## src/rtl/decade_pkg.sv

```systemverilog
// decade_pkg: shared definitions for the decade timer controller and its
// digit datapath.
//   state_t        controller states (IDLE, RUN, PAUSED, DONE)
//   BCD_MAX        largest legal BCD digit value
//   clamp_bcd()    forces an out-of-range nibble down to BCD_MAX
package decade_pkg;

    typedef enum logic [1:0] {
        IDLE   = 2'd0,
        RUN    = 2'd1,
        PAUSED = 2'd2,
        DONE   = 2'd3
    } state_t;

    localparam logic [3:0] BCD_MAX = 4'd9;

    function automatic logic [3:0] clamp_bcd(input logic [3:0] nib);
        return (nib > BCD_MAX) ? BCD_MAX : nib;
    endfunction

endpackage

```

## src/rtl/decade_digit.sv

```systemverilog
// decade_digit: one mod-10 BCD digit.
//   clk     rising-edge clock
//   rstn    asynchronous active-low reset, clears the digit
//   en      increment this digit at the next edge (wraps 9 -> 0)
//   clr     synchronous clear, wins over en
//   out     current digit value
//   at_max  digit currently holds 9; feeds the controller's carry chain
module decade_digit
    import decade_pkg::*;
(
    input  logic       clk,
    input  logic       rstn,
    input  logic       en,
    input  logic       clr,
    output logic [3:0] out,
    output logic       at_max
);

    logic [3:0] out_q;

    // NOTE: sequential state is written only with non-blocking assignments so
    // every register samples pre-edge values regardless of block ordering.
    always_ff @(posedge clk or negedge rstn) begin
        if (!rstn) begin
            out_q <= 4'd0;
        end else if (clr) begin
            out_q <= 4'd0;
        end else if (en) begin
            out_q <= (out_q == BCD_MAX) ? 4'd0 : out_q + 4'd1;
        end
    end

    assign out    = out_q;
    assign at_max = (out_q == BCD_MAX);

endmodule

```

## src/rtl/decade_timer_ctrl.sv

```systemverilog
// decade_timer_ctrl: start/pause/clear sequencer driving a cascade of decade
// digits up to a captured BCD target.
//   DIGITS    number of cascaded BCD digits (count/target are 4*DIGITS wide)
//   PRESCALE  clocks per count tick while running (>= 1)
//   clk       rising-edge clock
//   rstn      asynchronous active-low reset
//   start     begin / resume / restart command (level-sampled)
//   pause     freeze the count while running (level-sampled)
//   clear     zero the count and return to idle (level-sampled, top priority)
//   target    BCD terminal value, captured when a start is accepted
//   count     current BCD count
//   busy      high in RUN and PAUSED
//   tick      combinational: an increment happens at the next edge
//   done      one-cycle registered pulse when the count reaches the target
module decade_timer_ctrl
    import decade_pkg::*;
#(
    parameter int DIGITS   = 2,
    parameter int PRESCALE = 4
) (
    input  logic                  clk,
    input  logic                  rstn,
    input  logic                  start,
    input  logic                  pause,
    input  logic                  clear,
    input  logic [4*DIGITS-1:0]   target,
    output logic [4*DIGITS-1:0]   count,
    output logic                  busy,
    output logic                  tick,
    output logic                  done
);

    localparam int              PW         = (PRESCALE > 1) ? $clog2(PRESCALE) : 1;
    localparam logic [PW-1:0]   PRESC_LAST = PW'(PRESCALE - 1);

    state_t                state_q, state_d;
    logic [PW-1:0]         presc_q, presc_d;
    logic [4*DIGITS-1:0]   target_q, target_d;
    logic                  done_q, done_d;

    logic                  digit_clr;
    logic [DIGITS-1:0]     digit_en;
    logic [DIGITS-1:0]     at_max;
    logic [4*DIGITS-1:0]   count_next;
    logic [4*DIGITS-1:0]   target_clamped;
    logic                  hit;

    // ------------------------------------------------------------------
    // Digit datapath
    // ------------------------------------------------------------------
    for (genvar k = 0; k < DIGITS; k++) begin : g_digit
        decade_digit u_digit (
            .clk    (clk),
            .rstn   (rstn),
            .en     (digit_en[k]),
            .clr    (digit_clr),
            .out    (count[4*k +: 4]),
            .at_max (at_max[k])
        );
    end

    assign tick = (state_q == RUN) && (presc_q == PRESC_LAST) && !clear && !pause;

    // Ripple carry: digit k steps when the tick reaches it through all lower
    // digits sitting at 9. count_next mirrors what the digits will hold after
    // the edge so the terminal compare can fire on the same edge.
    always_comb begin
        logic carry;
        carry      = tick;
        digit_en   = '0;
        count_next = count;
        for (int k = 0; k < DIGITS; k++) begin
            digit_en[k] = carry;
            if (carry) begin
                count_next[4*k +: 4] = at_max[k] ? 4'd0 : count[4*k +: 4] + 4'd1;
            end
            carry = carry & at_max[k];
        end
    end

    always_comb begin
        target_clamped = '0;
        for (int k = 0; k < DIGITS; k++) begin
            target_clamped[4*k +: 4] = clamp_bcd(target[4*k +: 4]);
        end
    end

    assign hit = tick && (count_next == target_q);

    // ------------------------------------------------------------------
    // Control FSM
    // ------------------------------------------------------------------
    always_ff @(posedge clk or negedge rstn) begin
        if (!rstn) begin
            state_q  <= IDLE;
            presc_q  <= '0;
            target_q <= '0;
            done_q   <= 1'b0;
        end else begin
            state_q  <= state_d;
            presc_q  <= presc_d;
            target_q <= target_d;
            done_q   <= done_d;
        end
    end

    // NOTE: every signal written here is given a default first, so no path
    // through the case can leave one unassigned and infer a latch.
    always_comb begin
        state_d   = state_q;
        presc_d   = presc_q;
        target_d  = target_q;
        done_d    = 1'b0;
        digit_clr = 1'b0;

        if (clear) begin
            state_d   = IDLE;
            presc_d   = '0;
            digit_clr = 1'b1;
        end else begin
            unique case (state_q)
                IDLE, DONE: begin
                    if (start) begin
                        target_d  = target_clamped;
                        presc_d   = '0;
                        digit_clr = 1'b1;
                        if (target_clamped == '0) begin
                            state_d = DONE;
                            done_d  = 1'b1;
                        end else begin
                            state_d = RUN;
                        end
                    end
                end
                RUN: begin
                    // start is ignored here; pause freezes prescaler and count.
                    if (pause) begin
                        state_d = PAUSED;
                    end else if (tick) begin
                        presc_d = '0;
                        if (hit) begin
                            state_d = DONE;
                            done_d  = 1'b1;
                        end
                    end else begin
                        presc_d = presc_q + 1'b1;
                    end
                end
                PAUSED: begin
                    if (start) begin
                        state_d = RUN;
                    end
                end
                default: state_d = IDLE;
            endcase
        end
    end

    assign busy = (state_q == RUN) || (state_q == PAUSED);
    assign done = done_q;

endmodule

```

## config.mk

```make
export PLATFORM = ihp-sg13g2
export DESIGN_NAME = decade_timer_ctrl
export DESIGN_NICKNAME = d
export VERILOG_FILES = /design/src/rtl/decade_pkg.sv /design/src/rtl/decade_digit.sv /design/src/rtl/decade_timer_ctrl.sv
export SDC_FILE = /design/constraint.sdc
export NUM_CORES = 1
export LEC_CHECK = 0
export BUFFER_PORTS_ARGS = -buffer_cell sg13g2_buf_1
export CAP_MARGIN = 20
export CORE_AREA = 30 30 99 119
export CTS_CLUSTER_DIAMETER = 30
export CTS_CLUSTER_SIZE = 4
export DETAILED_ROUTE_END_ITERATION = 12
export DIE_AREA = 0 0 129 149
export PLACE_DENSITY = 0.72
export SYNTH_ARGS = -nofsm -noshare
export SYNTH_HDL_FRONTEND = slang
export SYNTH_SLANG_ARGS = --single-unit
```

## constraint.sdc

```tcl
create_clock -name clk -period 1.5 [get_ports clk]
set_input_delay 0.3 -clock clk [delete_from_list [all_inputs] [get_ports clk]]
set_output_delay 0.3 -clock clk [all_outputs]
set_load 0.01 [all_outputs]
```

# Yosys cells after proc, flatten, opt, wreduce, memory -nomap -nowiden
# Index checks and enable logic that the tools add are counted.
# word_totals
regBits	21
latchBits	0
ramBits	0
mem_bits_ro	0
in_bits	13
output_inout_bits	11
n_memories	0
# classes
add_sub_neg	3
mul	0
n_div	0
n_lt_le_gt_ge	2
eq_ne	12
shift	0
mux	31
bitwise_logic	2
n_reduce_logical	14
# ops
operator	n
4-bit 2-to-1 mux	8
2-bit 2-to-1 mux	11
1-bit 2-to-1 mux	9
3-bit inequality test (second input constant)	3
4-bit by 1-bit adder with 4-bit output (second input constant)	2
4-bit == test (second input constant)	2
8-bit == test	1
4-bit > comparator (second input constant)	2
8-bit zero test	1
4-bit inequality test (second input constant)	2
2-bit == test (second input constant)	3
2-bit case mux with 3 select lines	1
3-bit AND reduction	2
1-bit logical AND	4
2-bit case mux with 2 select lines	1
4-bit AND reduction	1
3-bit nonzero test	1
2-bit by 1-bit adder with 2-bit output (second input constant)	1
2-bit by 1-bit == test with 1-bit output (second input constant)	1
1-bit zero test	2
2-bit zero test	1
1-bit case mux with 2 select lines	1
2-bit OR reduction	1
1-bit AND	1
2 further kinds	2

# Depth between registers and ports, before layout
# Gate-level depths: netlist of the first run.
# depth
depth_word	13
mapped_depth	10

# Hierarchy
# From an unflattened synthesis of the first run, not the netlist that was laid out.
# unflattened
hier_cells	192
hier_area_um2	2745.2
# by_module_without_submodules
mod	instances	cells_per_inst	area_each_um2	seq_area_each_um2
decade_timer_ctrl	1	144	1950.5	636.9
decade_digit	2	24	397.4	196.0

# Worst setup path after synthesis of the first run
# OpenSTA, ideal clock, no wires.
# synth_path
path_kind	input -> register
from	in pause
to	reg state_q[1]
setup_time_ns	0.127
arrival_ns	1.193
required_ns	1.373
path_slack_ns	0.180
path_stages	7
path_buffers	0
cell_sequence	nand2b_1 -> nor4_2 -> nand3_1 -> mux2_1 -> nor4_2 -> a21oi_1 -> o21ai_1
# synth_via
elab_chain_len	8
elab_cells_between_ends	13
# synth_lines
item	line	source
start, declared	decade_timer_ctrl.sv:24	input logic pause,
1-bit zero test	decade_timer_ctrl.sv:62	assign tick = (state_q == RUN) && (presc_q == PRESC_LAST) && !clear && !pause;
1-bit logical AND	decade_timer_ctrl.sv:62	
1-bit AND	decade_timer_ctrl.sv:77	carry = carry & at_max[k];
4-bit 2-to-1 mux	n/a	
8-bit == test	decade_timer_ctrl.sv:88	assign hit = tick && (count_next == target_q);
1-bit logical AND	decade_timer_ctrl.sv:88	
4-bit inequality test (no line)	n/a	
4-bit AND reduction (no line)	n/a	
end signal, assigned	decade_timer_ctrl.sv:100	state_q <= state_d;
end, declared	decade_timer_ctrl.sv:36	state_t state_q, state_d;
# Parallel ways exist; a longest one is shown, timed or not.
# A chain may end at the register's enable or synchronous reset.

# Worst setup path in the final report of the first run
# layout_path
from	reg state_q[1]
to	reg done_q (netlist: done)
# layout_via
elab_chain_len	13
elab_cells_between_ends	17
# layout_lines
item	line	source
2-bit by 1-bit == test with 1-bit output	decade_timer_ctrl.sv:62, decade_timer_ctrl.sv:121	
1-bit logical AND (3 in a row)	decade_timer_ctrl.sv:62	
1-bit AND	decade_timer_ctrl.sv:77	
4-bit 2-to-1 mux	n/a	
8-bit == test	decade_timer_ctrl.sv:88	
1-bit logical AND	decade_timer_ctrl.sv:88	
1-bit 2-to-1 mux	decade_timer_ctrl.sv:141	if (hit) begin
1-bit 2-to-1 mux	decade_timer_ctrl.sv:139	end else if (tick) begin
1-bit 2-to-1 mux	decade_timer_ctrl.sv:137	if (pause) begin
1-bit case mux with 2 select lines *	decade_timer_ctrl.sv:121	unique case (state_q)
1-bit 2-to-1 mux *	decade_timer_ctrl.sv:116	if (clear) begin
named net done_d	decade_timer_ctrl.sv:39	logic done_q, done_d;
end signal, assigned	decade_timer_ctrl.sv:103	done_q <= done_d;
end, declared	decade_timer_ctrl.sv:39	
# The timed path passes the listed nets; every way through them passes the cells marked *.

==> impl_metrics.toml, run 1 <==
[drt]
vias_per_cell = 6.14
first_iter_violations = 57
wirelength_microns = 5400
ant_nets = 0
vias = 1444
wl_per_cell_microns = 23.0
drcViolationCount = 0
dr.pass1.iters = 4

[cts]
cts_buffer_depth = 2
clock_latency_ns = 0.19
clk_pin_slew_ns = 0.04
holdBufCountCts = 0
htree_levels = 2
cts_made_buffers = 5
cts.sink_count = 21
cts_tree = "done"
cts_root_buf = "buf_4"

[floorplanning]
die-area_sq_um = 19200
initial_core_util_pct = 42.7
core_area_sq_um = 5970
core.rowCount = 23
nWellTaps = 0
io_pins = 24
die_w_microns = 129
die-height_microns = 149

[pwr]
cellPowerDensity_nw_per_um2 = 417
p_int_w = 0.00100
clkPwrFrac_pct = 20.7
p_sw_share_pct = 19.6
power.switching_w = 0.000245
combPwrFrac_pct = 12.6
p_leak_nw = 191
seqPwrFrac_pct = 66.7
ir_drop_v = 0.00249

[yosys]
yosys.area.top_type = "dfrbpq_1"
ys_seq_area_share_pct = 40.4
yosysUniqueCellTypes = 30
synth_comb_area_leader = "simple AND/OR/NAND/NOR gates"
yosys.area_share.xor_xnor_pct = 4.56
synthSimpleGateAreaFrac_pct = 32.1
netlist_area_sq_um = 2550
synth_compound_area_share_pct = 15.7
yosys_warnings = 1
syn-num-nets = 192
synth.area.mux_share_pct = 2.14
synthDominantCellAreaShare_pct = 40.4
avgSynthCellArea_sq_um = 14.2
netlist_instances = 179
synth_seq_cells = 21
ys_top_cells_by_area = "dfrbpq_1 (40%), o21ai_1 (7.1%), nor2_1 (4.6%), a21oi_1 (4.3%), nand2_1 (3.7%)"

[run]
cap_viol_max_count = 0

[timing]
period_share_pct = 93.3
slew_headroom_pct = 90.8
maxSlewViolCount = 0
tightestPinTransition_ns = 0.230
drv_fanout = 0
hold_ws_ns = 0.308
fmax_ghz = 0.715
fin_crit_ns = 1.40
fin_worst_skew_ns = 0.00379
setup_viol = 0
finalHoldViolCount = 0

[placed_design]
dpl.cell_count = 225
io_buffer_count = 23
finalWeightedCongestion = 0.492
place_hpwl_microns = 4290

[critical_path]
crit_family = "simple AND/OR/NAND/NOR gates"
critPathLaunch = "state_q[1]"
crit_path_max_incr_delay_ns = 0.18
critPathCaptureType = "register"
worstPathCellList = "nand2b_2, buf_1, nor4_2, buf_2, a21o_1, nand3_1, a22oi_1, nand4_1, o21ai_1"
cp.buffers_inverters = 2
crit_fanout = 5
crit_type = "register to register"
arrival_ns = 1.46
crit_cells = 9
worstSetupStartpointType = "register"
critPathRequiredTime_ns = 1.56
r2r_start = "state_q[1]"
r2r_cells = 9
critPathSlowestCell = "dfrbpq_1"

[worst_hold_path]
hp-class = "input port to register"
min_from = "target[1]"
worstHoldPathCells = 3

[finish]
stdcell_count = 235
utilization_pct = 50.3
area_growth_pct = 17.8
n_antenna_cell = 0
drive_above_1_share_pct = 5.53
nets = 247

[global_routing]
antenna_found_initial = 0
use_metal2_pct = 11.2
use_metal4_pct = 0
gr-total-overflow = 0
grt_busiest_layer = "Metal2"
grtUsagemetal3_pct = 5.06
grt_max_degree = 9
track_usage_pct = 3.90
grt_pass1_wl_microns = 8170
grt_pass1_vias = 1379

[outcome]
status = "finished clean"
-- cell usage after synthesis --
cell / number
a21o_1: 4
a21oi_1: 12
a221oi_1: 1
a22oi_1: 4
and2_1: 6
and3_1: 1
buf_1: 4
buf_2: 1
buf_4: 1
dfrbpq_1: 21
inv_1: 12
inv_4: 1
mux2_1: 3
nand2_1: 13
nand2b_1: 8
nand3_1: 9
nand3b_1: 6
nand4_1: 5
nor2_1: 16
nor2b_1: 5
nor2b_2: 1
nor3_1: 7
nor4_1: 5
nor4_2: 2
o21ai_1: 20
or2_1: 1
or3_1: 1
or4_1: 1
xnor2_1: 6
xor2_1: 2
-- layout by cell type (no fill, tap or decap), drive strengths merged, types with 5 or more instances in the layout --
| cell type | instances |
|---|---|
| a21oi | 12 |
| and2 | 6 |
| buf | 59 |
| dfrbpq | 21 |
| inv | 16 |
| nand2 | 13 |
| nand2b | 8 |
| nand3 | 9 |
| nand3b | 6 |
| nand4 | 5 |
| nor2 | 16 |
| nor2b | 6 |
| nor3 | 7 |
| nor4 | 7 |
| o21ai | 20 |
| xnor2 | 6 |
-- per-stage QoR --
stage | TNS, ns | instance area, sq um | setup slack [ns] | power (W)
3_3_place_gp | 0 | 2870 | 0.0450 | 0.000997
6_report | 0 | 3000 | 0.101 | 0.00125
4_1_cts | 0 | 2960 | 0.0552 | 0.00126
3_5_place_dp | 0 | 2870 | 0.0173 | 0.000999
5_1_grt | -0.00132 | 3000 | -0.00107 | 0.00130
2_1_floorplan | 0 | 2550 | 0.180 | 0.000937
-- final timing paths --
path | end | slack, ns
max | done | 0.10
min in group asynchronous | target_q[0] | 0.41
min reg2reg | target_q[2] | 0.31
max in group asynchronous | g_digit[1].u_digit.out[0] | 0.79
min | target_q[1] | 0.31
max reg2reg | done | 0.10
-- layout make-up --
cell class / count / area (sq um)
Fill cell: 387 / 2970
Multi-Input combinational cell: 139 / 1400
Sequential cell: 21 / 1030
Timing Repair Buffer: 54 / 401
Inverter: 13 / 76.2
Clock buffer: 5 / 72.6
Clock inverter: 3 / 16.3
-- worst reg2reg max path, delay by kind of cell (launching register included) --
family / cells / stage delay (ns)
AO/OA/AOI/OAI: 3 / 0.31
buffers and inverters: 2 / 0.24
flip-flops: 1 / 0.18
AND/OR/NAND/NOR: 4 / 0.52
-- sequential cells by signal (all words and copies together) (netlist names) --
| name | count |
|---|---|
| done | 1 |
| g_digit.u_digit.out | 8 |
| presc_q | 2 |
| state_q | 2 |
| target_q | 8 |
-- what timing repair did --
item | 4_1_cts | 5_1_grt
gates resized for setup | 0 | 3
setup buffers | 0 | 2
endpoints found under the setup margin | 0 | 2
-- kinds of logic after synthesis --
group	Yosys count
mux	3
simple gates	87
buf+inv	19
compound gates	41
flops	21
xor+xnor	8
-- layer usage --
layer,part of all wire (%),routed length [microns]
Metal2,61,3300
Metal4,2.9,158
Metal3,36,1950
Metal5,0,0
-- power by group through the flow --
stage / logic, W / clock network, W / registers, W
2_1_floorplan: 0.000101 / 0 / 0.000836
3_3_place_gp: 0.000154 / 0 / 0.000843
3_5_place_dp: 0.000156 / 0 / 0.000843
4_1_cts: 0.000156 / 0.000269 / 0.000834
5_1_grt: 0.000176 / 0.000289 / 0.000838
6_report: 0.000157 / 0.000259 / 0.000834
(Power assumes the default switching activity.)
==> run 2, diff against run 1 <==
--- a/config.mk
+++ b/config.mk
@@ -12,6 +12,7 @@
 export CTS_CLUSTER_SIZE = 4
 export DETAILED_ROUTE_END_ITERATION = 12
 export DIE_AREA = 0 0 129 149
+export MAX_ROUTING_LAYER = Metal4
 export PLACE_DENSITY = 0.72
 export SYNTH_ARGS = -nofsm -noshare
 export SYNTH_HDL_FRONTEND = slang
==> run 2 against run 1 <==
Compared with the run above:
- first-iteration DRC count decreased by 26%
- die area is the same
- clock power about the same
- maximum frequency decreased by 1.1%
==> impl_metrics.toml, run 2 (synthesized netlist as in run 1, its figures left out) <==
[cts]
cts_tree = "done"
clock_latency_ns = 0.20
cts_root_buf = "buf_4"
cts_made_buffers = 5
clk_pin_slew_ns = 0.04
cts_buffer_depth = 2
htree_levels = 2
cts.sink_count = 21

[critical_path]
crit_fanout = 5
critPathCaptureType = "register"
crit_type = "register to register"
crit_path_max_incr_delay_ns = 0.18
worstSetupStartpointType = "register"
worstPathCellList = "nand2b_2, buf_1, nor4_2, buf_2, a21o_1, nand3_1, a22oi_1, nand4_1, o21ai_1"
critPathSlowestCell = "dfrbpq_1"
critPathLaunch = "state_q[1]"
critPathRequiredTime_ns = 1.56
arrival_ns = 1.48
r2r_start = "state_q[1]"

[placed_design]
post-place-ws_ns = 0.0173
io_buffer_count = 23
place_area_sq_um = 2870
place_hpwl_microns = 4290
finalWeightedCongestion = 0.606

[pwr]
clkPwrFrac_pct = 20.8
cellPowerDensity_nw_per_um2 = 419
p_leak_nw = 191
combPwrFrac_pct = 12.5
seqPwrFrac_pct = 66.7
power.switching_w = 0.000247
p_int_w = 0.00100
p_sw_share_pct = 19.7
ir_drop_v = 0.00249

[drt]
wirelength_microns = 5370
vias_per_cell = 6.16
wl_metal2_microns = 3200
dr.pass1.iters = 4
wl_per_cell_microns = 22.9
wl_metal4_microns = 222
vias = 1441
ant_nets = 0
first_iter_violations = 42
metal3_wirelength_microns = 1950
drcViolationCount = 0

[finish]
mostFrequentLayoutCell = "buf_1"
seq_area_sq_um = 1030
n_antenna_cell = 0
nets = 246
design_area_sq_um = 2980
final_cell_mix = "buf_1 (52), dfrbpq_1 (21), o21ai_1 (20), nor2_1 (16), inv_1 (15)"
multi_input_area_sq_um = 1400
drive_above_1_share_pct = 5.13
area_growth_pct = 17.2
fillers = 389

[timing]
period_share_pct = 94.3
tightestPinTransition_ns = 0.231
setup_ws_ns = 0.0855
maxSlewViolCount = 0
slew_headroom_pct = 90.8
fin_worst_skew_ns = 0.00310
setup_viol = 0
fin_crit_ns = 1.41
fmax_ghz = 0.707
drv_fanout = 0
finalHoldViolCount = 0

[global_routing]
use_metal2_pct = 11.3
gr-total-overflow = 0
antenna_found_initial = 0
track_usage_pct = 5.40
grt_pass1_vias = 1392
grt_max_degree = 9
grt_pass1_wl_microns = 8170
use_metal4_pct = 0
grt_busiest_layer = "Metal2"
grtUsagemetal3_pct = 5.04

[worst_hold_path]
hp-class = "input port to register"
min_from = "target[6]"

[floorplanning]
core_area_sq_um = 5970
initial_core_util_pct = 42.7
die-area_sq_um = 19200
core.rowCount = 23
nWellTaps = 0
io_pins = 24
die_w_microns = 129
die-height_microns = 149

[run]
cap_viol_max_count = 0

[outcome]
status = "finished clean"
-- run 2: final cells by class --
type	instances	share of cell area, %
flip-flops and latches	21	34.5
repair buffers	53	12.9
clock inverters	3	0.547
inverters	13	2.55
clock buffers	5	2.43
multi-input cells	139	47.1
-- run 2: worst paths after layout --
path                                to  slack [ns]  depth (start not counted)
hold reg to reg            target_q[2]        0.32                          2
setup reg to reg                  done        0.09                          9
max in group asynchronous  target_q[3]        0.80                          2
min in group asynchronous  target_q[0]        0.40                          1
setup / recovery                  done        0.09                          9
hold / removal             target_q[6]        0.31                          3
-- run 2: per-layer routing --
layer / part of all wire, % / up-vias
Metal5: 0 / -
Metal2: 60 / 652
Metal4: 4.1 / 0
Metal3: 36 / 37
Metal1: - / 752
-- run 2: critical path, delay by kind of cell, from the launching register on --
kind                   cells  cell delay (ns)
AO/OA/AOI/OAI              3             0.31
buffers and inverters      2             0.24
AND/OR/NAND/NOR            4             0.53
flip-flops                 1             0.18
-- run 2: timing repair --
| item | in CTS | in global routing |
|---|---|---|
| hold buffers | 0 | 0 |
| setup endpoints to repair | 0 | 2 |
| resized for setup | 0 | 3 |
| setup buffers | 0 | 1 |
-- run 2: power groups by stage --
stage               logic, W  registers (W)  clock network [W]
CTS                 0.000156       0.000834           0.000269
global placement    0.000154       0.000843                  0
floorplan           0.000101       0.000836                  0
global route        0.000176       0.000838           0.000288
finish              0.000156       0.000834           0.000261
detailed placement  0.000156       0.000843                  0
-- run 2: stage by stage --
| step | TNS (ns) | utilization [%] | power (W) | instances | hold slack [ns] |
|---|---|---|---|---|---|
| floorplan | 0 | - | 0.000937 | 179 | 0.272 |
| global placement | 0 | 48.1 | 0.000997 | 225 | 0.302 |
| detailed placement | 0 | 48.1 | 0.000999 | 225 | 0.307 |
| CTS | 0 | 49.6 | 0.00126 | 233 | 0.298 |
| global route | -0.00211 | 50.0 | 0.00130 | 234 | 0.303 |
| finish | 0 | 50.0 | 0.00125 | 234 | 0.307 |
==> run 3, diff against run 2 <==
--- a/config.mk
+++ b/config.mk
@@ -13,7 +13,7 @@
 export DETAILED_ROUTE_END_ITERATION = 12
 export DIE_AREA = 0 0 129 149
 export MAX_ROUTING_LAYER = Metal4
-export PLACE_DENSITY = 0.72
+export PLACE_DENSITY = 0.75
 export SYNTH_ARGS = -nofsm -noshare
 export SYNTH_HDL_FRONTEND = slang
 export SYNTH_SLANG_ARGS = --single-unit
==> constraint.sdc (replaced) <==
create_clock -name clk -period 1.3 [get_ports clk]
set_input_delay 0.26 -clock clk [delete_from_list [all_inputs] [get_ports clk]]
set_output_delay 0.26 -clock clk [all_outputs]
set_load 0.01 [all_outputs]
==> run 3 against run 2 <==
Compared with the run above:
- the run now ends with setup timing unresolved
- worst hold slack worse by 0.031 ns
- utilization increased by 3.1 points
- clock power is 16% higher
- critical path type unchanged
- largest power group unchanged
- register-to-register slack got worse by 0.18 ns
- wire length up 8.3%
- clock skew grew 0.0039 ns
- non-clock buffer count increased by 17
- via count rose by 6.3%
- cell area rose by 6.3%
- worst setup slack got worse by 0.18 ns
- maximum frequency rose by 1.3%
- power increased by 17%
==> impl_metrics.toml, run 3 (synthesized netlist as in run 1, its figures left out) <==
[critical_path]
worstPathCellList = "nand2b_2, or3_2, buf_1, inv_4, buf_8, nand4_1, nand4_1, a22oi_1, a21oi_1, o21ai_1"
r2r_start = "state_q[1]"
crit_top_cell = "nand4_1"
worstSetupStartpointType = "register"
crit_fanout = 5
critPathRequiredTime_ns = 1.38
r2r_cells = 10
crit_path_max_incr_delay_ns = 0.24
critPathCaptureType = "register"
arrival_ns = 1.48
r2r-end = "state_q[1]"
crit_type = "register to register"
critPathSlowestCell = "or3_2"
regToRegSetupSlack_ns = -0.1

[drt]
wl_per_cell_microns = 23.2
first_iter_violations = 100
topRoutingLayerUsed = "Metal4"
metal3_wirelength_microns = 2180
vias = 1532
ant_nets = 0
drcViolationCount = 0
vias_per_cell = 6.10
wl_metal4_microns = 308
wl_metal2_microns = 3330
dr.pass1.iters = 4
wirelength_microns = 5810

[outcome]
status = "finished, violations left"
violations = "setup timing"

[timing]
fin_tns_setup_ns = -0.207
setup_ws_ns = -0.0957
drv_fanout = 0
rsz0062_at_grt = "yes"
fin_crit_ns = 1.40
period_share_pct = 107
fmax_ghz = 0.716
slew_headroom_pct = 90.1
maxSlewViolCount = 0
finalHoldViolCount = 0
setup_viol = 4
tightestPinTransition_ns = 0.249
fin_worst_skew_ns = 0.00703

[floorplanning]
io_pins = 24
nWellTaps = 0
die_w_microns = 129
core.rowCount = 23
core_area_sq_um = 5970
die-area_sq_um = 19200
initial_core_util_pct = 42.7
die-height_microns = 149

[finish]
nets = 263
mostFrequentLayoutCell = "buf_1"
design_area_sq_um = 3170
stdcell_count = 251
utilization_pct = 53.1
drive_above_1_share_pct = 9.56
n_antenna_cell = 0
final_cell_mix = "buf_1 (62), o21ai_1 (20), dfrbpq_1 (19), inv_1 (15), nor2_1 (15)"
fillers = 352
area_growth_pct = 24.6

[placed_design]
dpl.cell_count = 233
place_hpwl_microns = 4530
place_area_sq_um = 2950
finalWeightedCongestion = 0.611
io_buffer_count = 23

[cts]
cts_root_buf = "buf_4"
clock_latency_ns = 0.19
cts_made_buffers = 5
cts.sink_count = 21
htree_levels = 2
clk_pin_slew_ns = 0.05
cts_buffer_depth = 2
cts_tree = "done"

[global_routing]
antenna_found_initial = 0
track_usage_pct = 5.82
grt_pass1_wl_microns = 8780
grt_max_degree = 9
grt_pass1_vias = 1411
gr-total-overflow = 0

[pwr]
cellPowerDensity_nw_per_um2 = 460
ir_drop_v = 0.00465
p_leak_nw = 187

[worst_hold_path]
worstHoldPathCells = 3
min_from = "target[6]"
hp-class = "input port to register"
hold_end = "target_q[6]"

[run]
cap_viol_max_count = 0
[run 3: cell count changes in the layout (fill, tap and decap cells not counted), sizes merged]
cell and change:
buf +17
[run 3: cell type report]
cell class / count / area (sq um) / share of cell area (%)
Multi-Input combinational cell: 139 / 1420 / 44.7
Sequential cell: 21 / 1030 / 32.6
Clock inverter: 3 / 16.3 / 0.515
Inverter: 13 / 76.2 / 2.40
Clock buffer: 5 / 72.6 / 2.29
Timing Repair Buffer: 70 / 557 / 17.6
[run 3: power breakdown]
| group | internal (W) | switching, W |
|---|---|---|
| logic | 0.0000839 | 0.000108 |
| registers | 0.000934 | 0.0000313 |
| clock network | 0.000149 | 0.000154 |
[run 3: timing repair]
action	CTS	global route
endpoints found under the setup margin	3	13
gates resized for setup	6	5
hold buffers	0	0
gates cloned	0	0
pin swaps	8	10
setup buffers	5	6
[run 3: how the worst max path moves through the flow]
stage / to / slack (ns) / cells after the start / start
2_1_floorplan: state_q[1] / 0.002 / 10 / state_q[0]
3_3_place_gp: state_q[1] / -0.10 / 9 / pause
3_5_place_dp: state_q[1] / -0.12 / 9 / pause
4_1_cts: done / -0.02 / 8 / state_q[1]
5_1_grt: state_q[1] / -0.19 / 10 / state_q[1]
6_report: state_q[1] / -0.1 / 10 / state_q[1]
[run 3: per-stage QoR]
step / power, W / hold slack, ns / setup WS (ns)
2_1_floorplan: 0.00108 / 0.272 / 0.00156
3_3_place_gp: 0.00115 / 0.306 / -0.103
3_5_place_dp: 0.00115 / 0.303 / -0.121
4_1_cts: 0.00146 / 0.262 / -0.0225
5_1_grt: 0.00152 / 0.270 / -0.186
6_report: 0.00146 / 0.276 / -0.0957
[run 3: worst max-delay path, delay by kind of cell (launching register included)]
family / cells / cell delay [ns]
AOI/OAI and AO/OA: 3 / 0.26
buffers and inverters: 3 / 0.21
DFF: 1 / 0.19
and+or+nand+nor: 4 / 0.62
[run 3: metal layers]
layer,up-vias,track usage [%]
Metal1,793,-
Metal2,687,11.8
Metal3,52,5.73
Metal4,0,0
Metal5,-,-
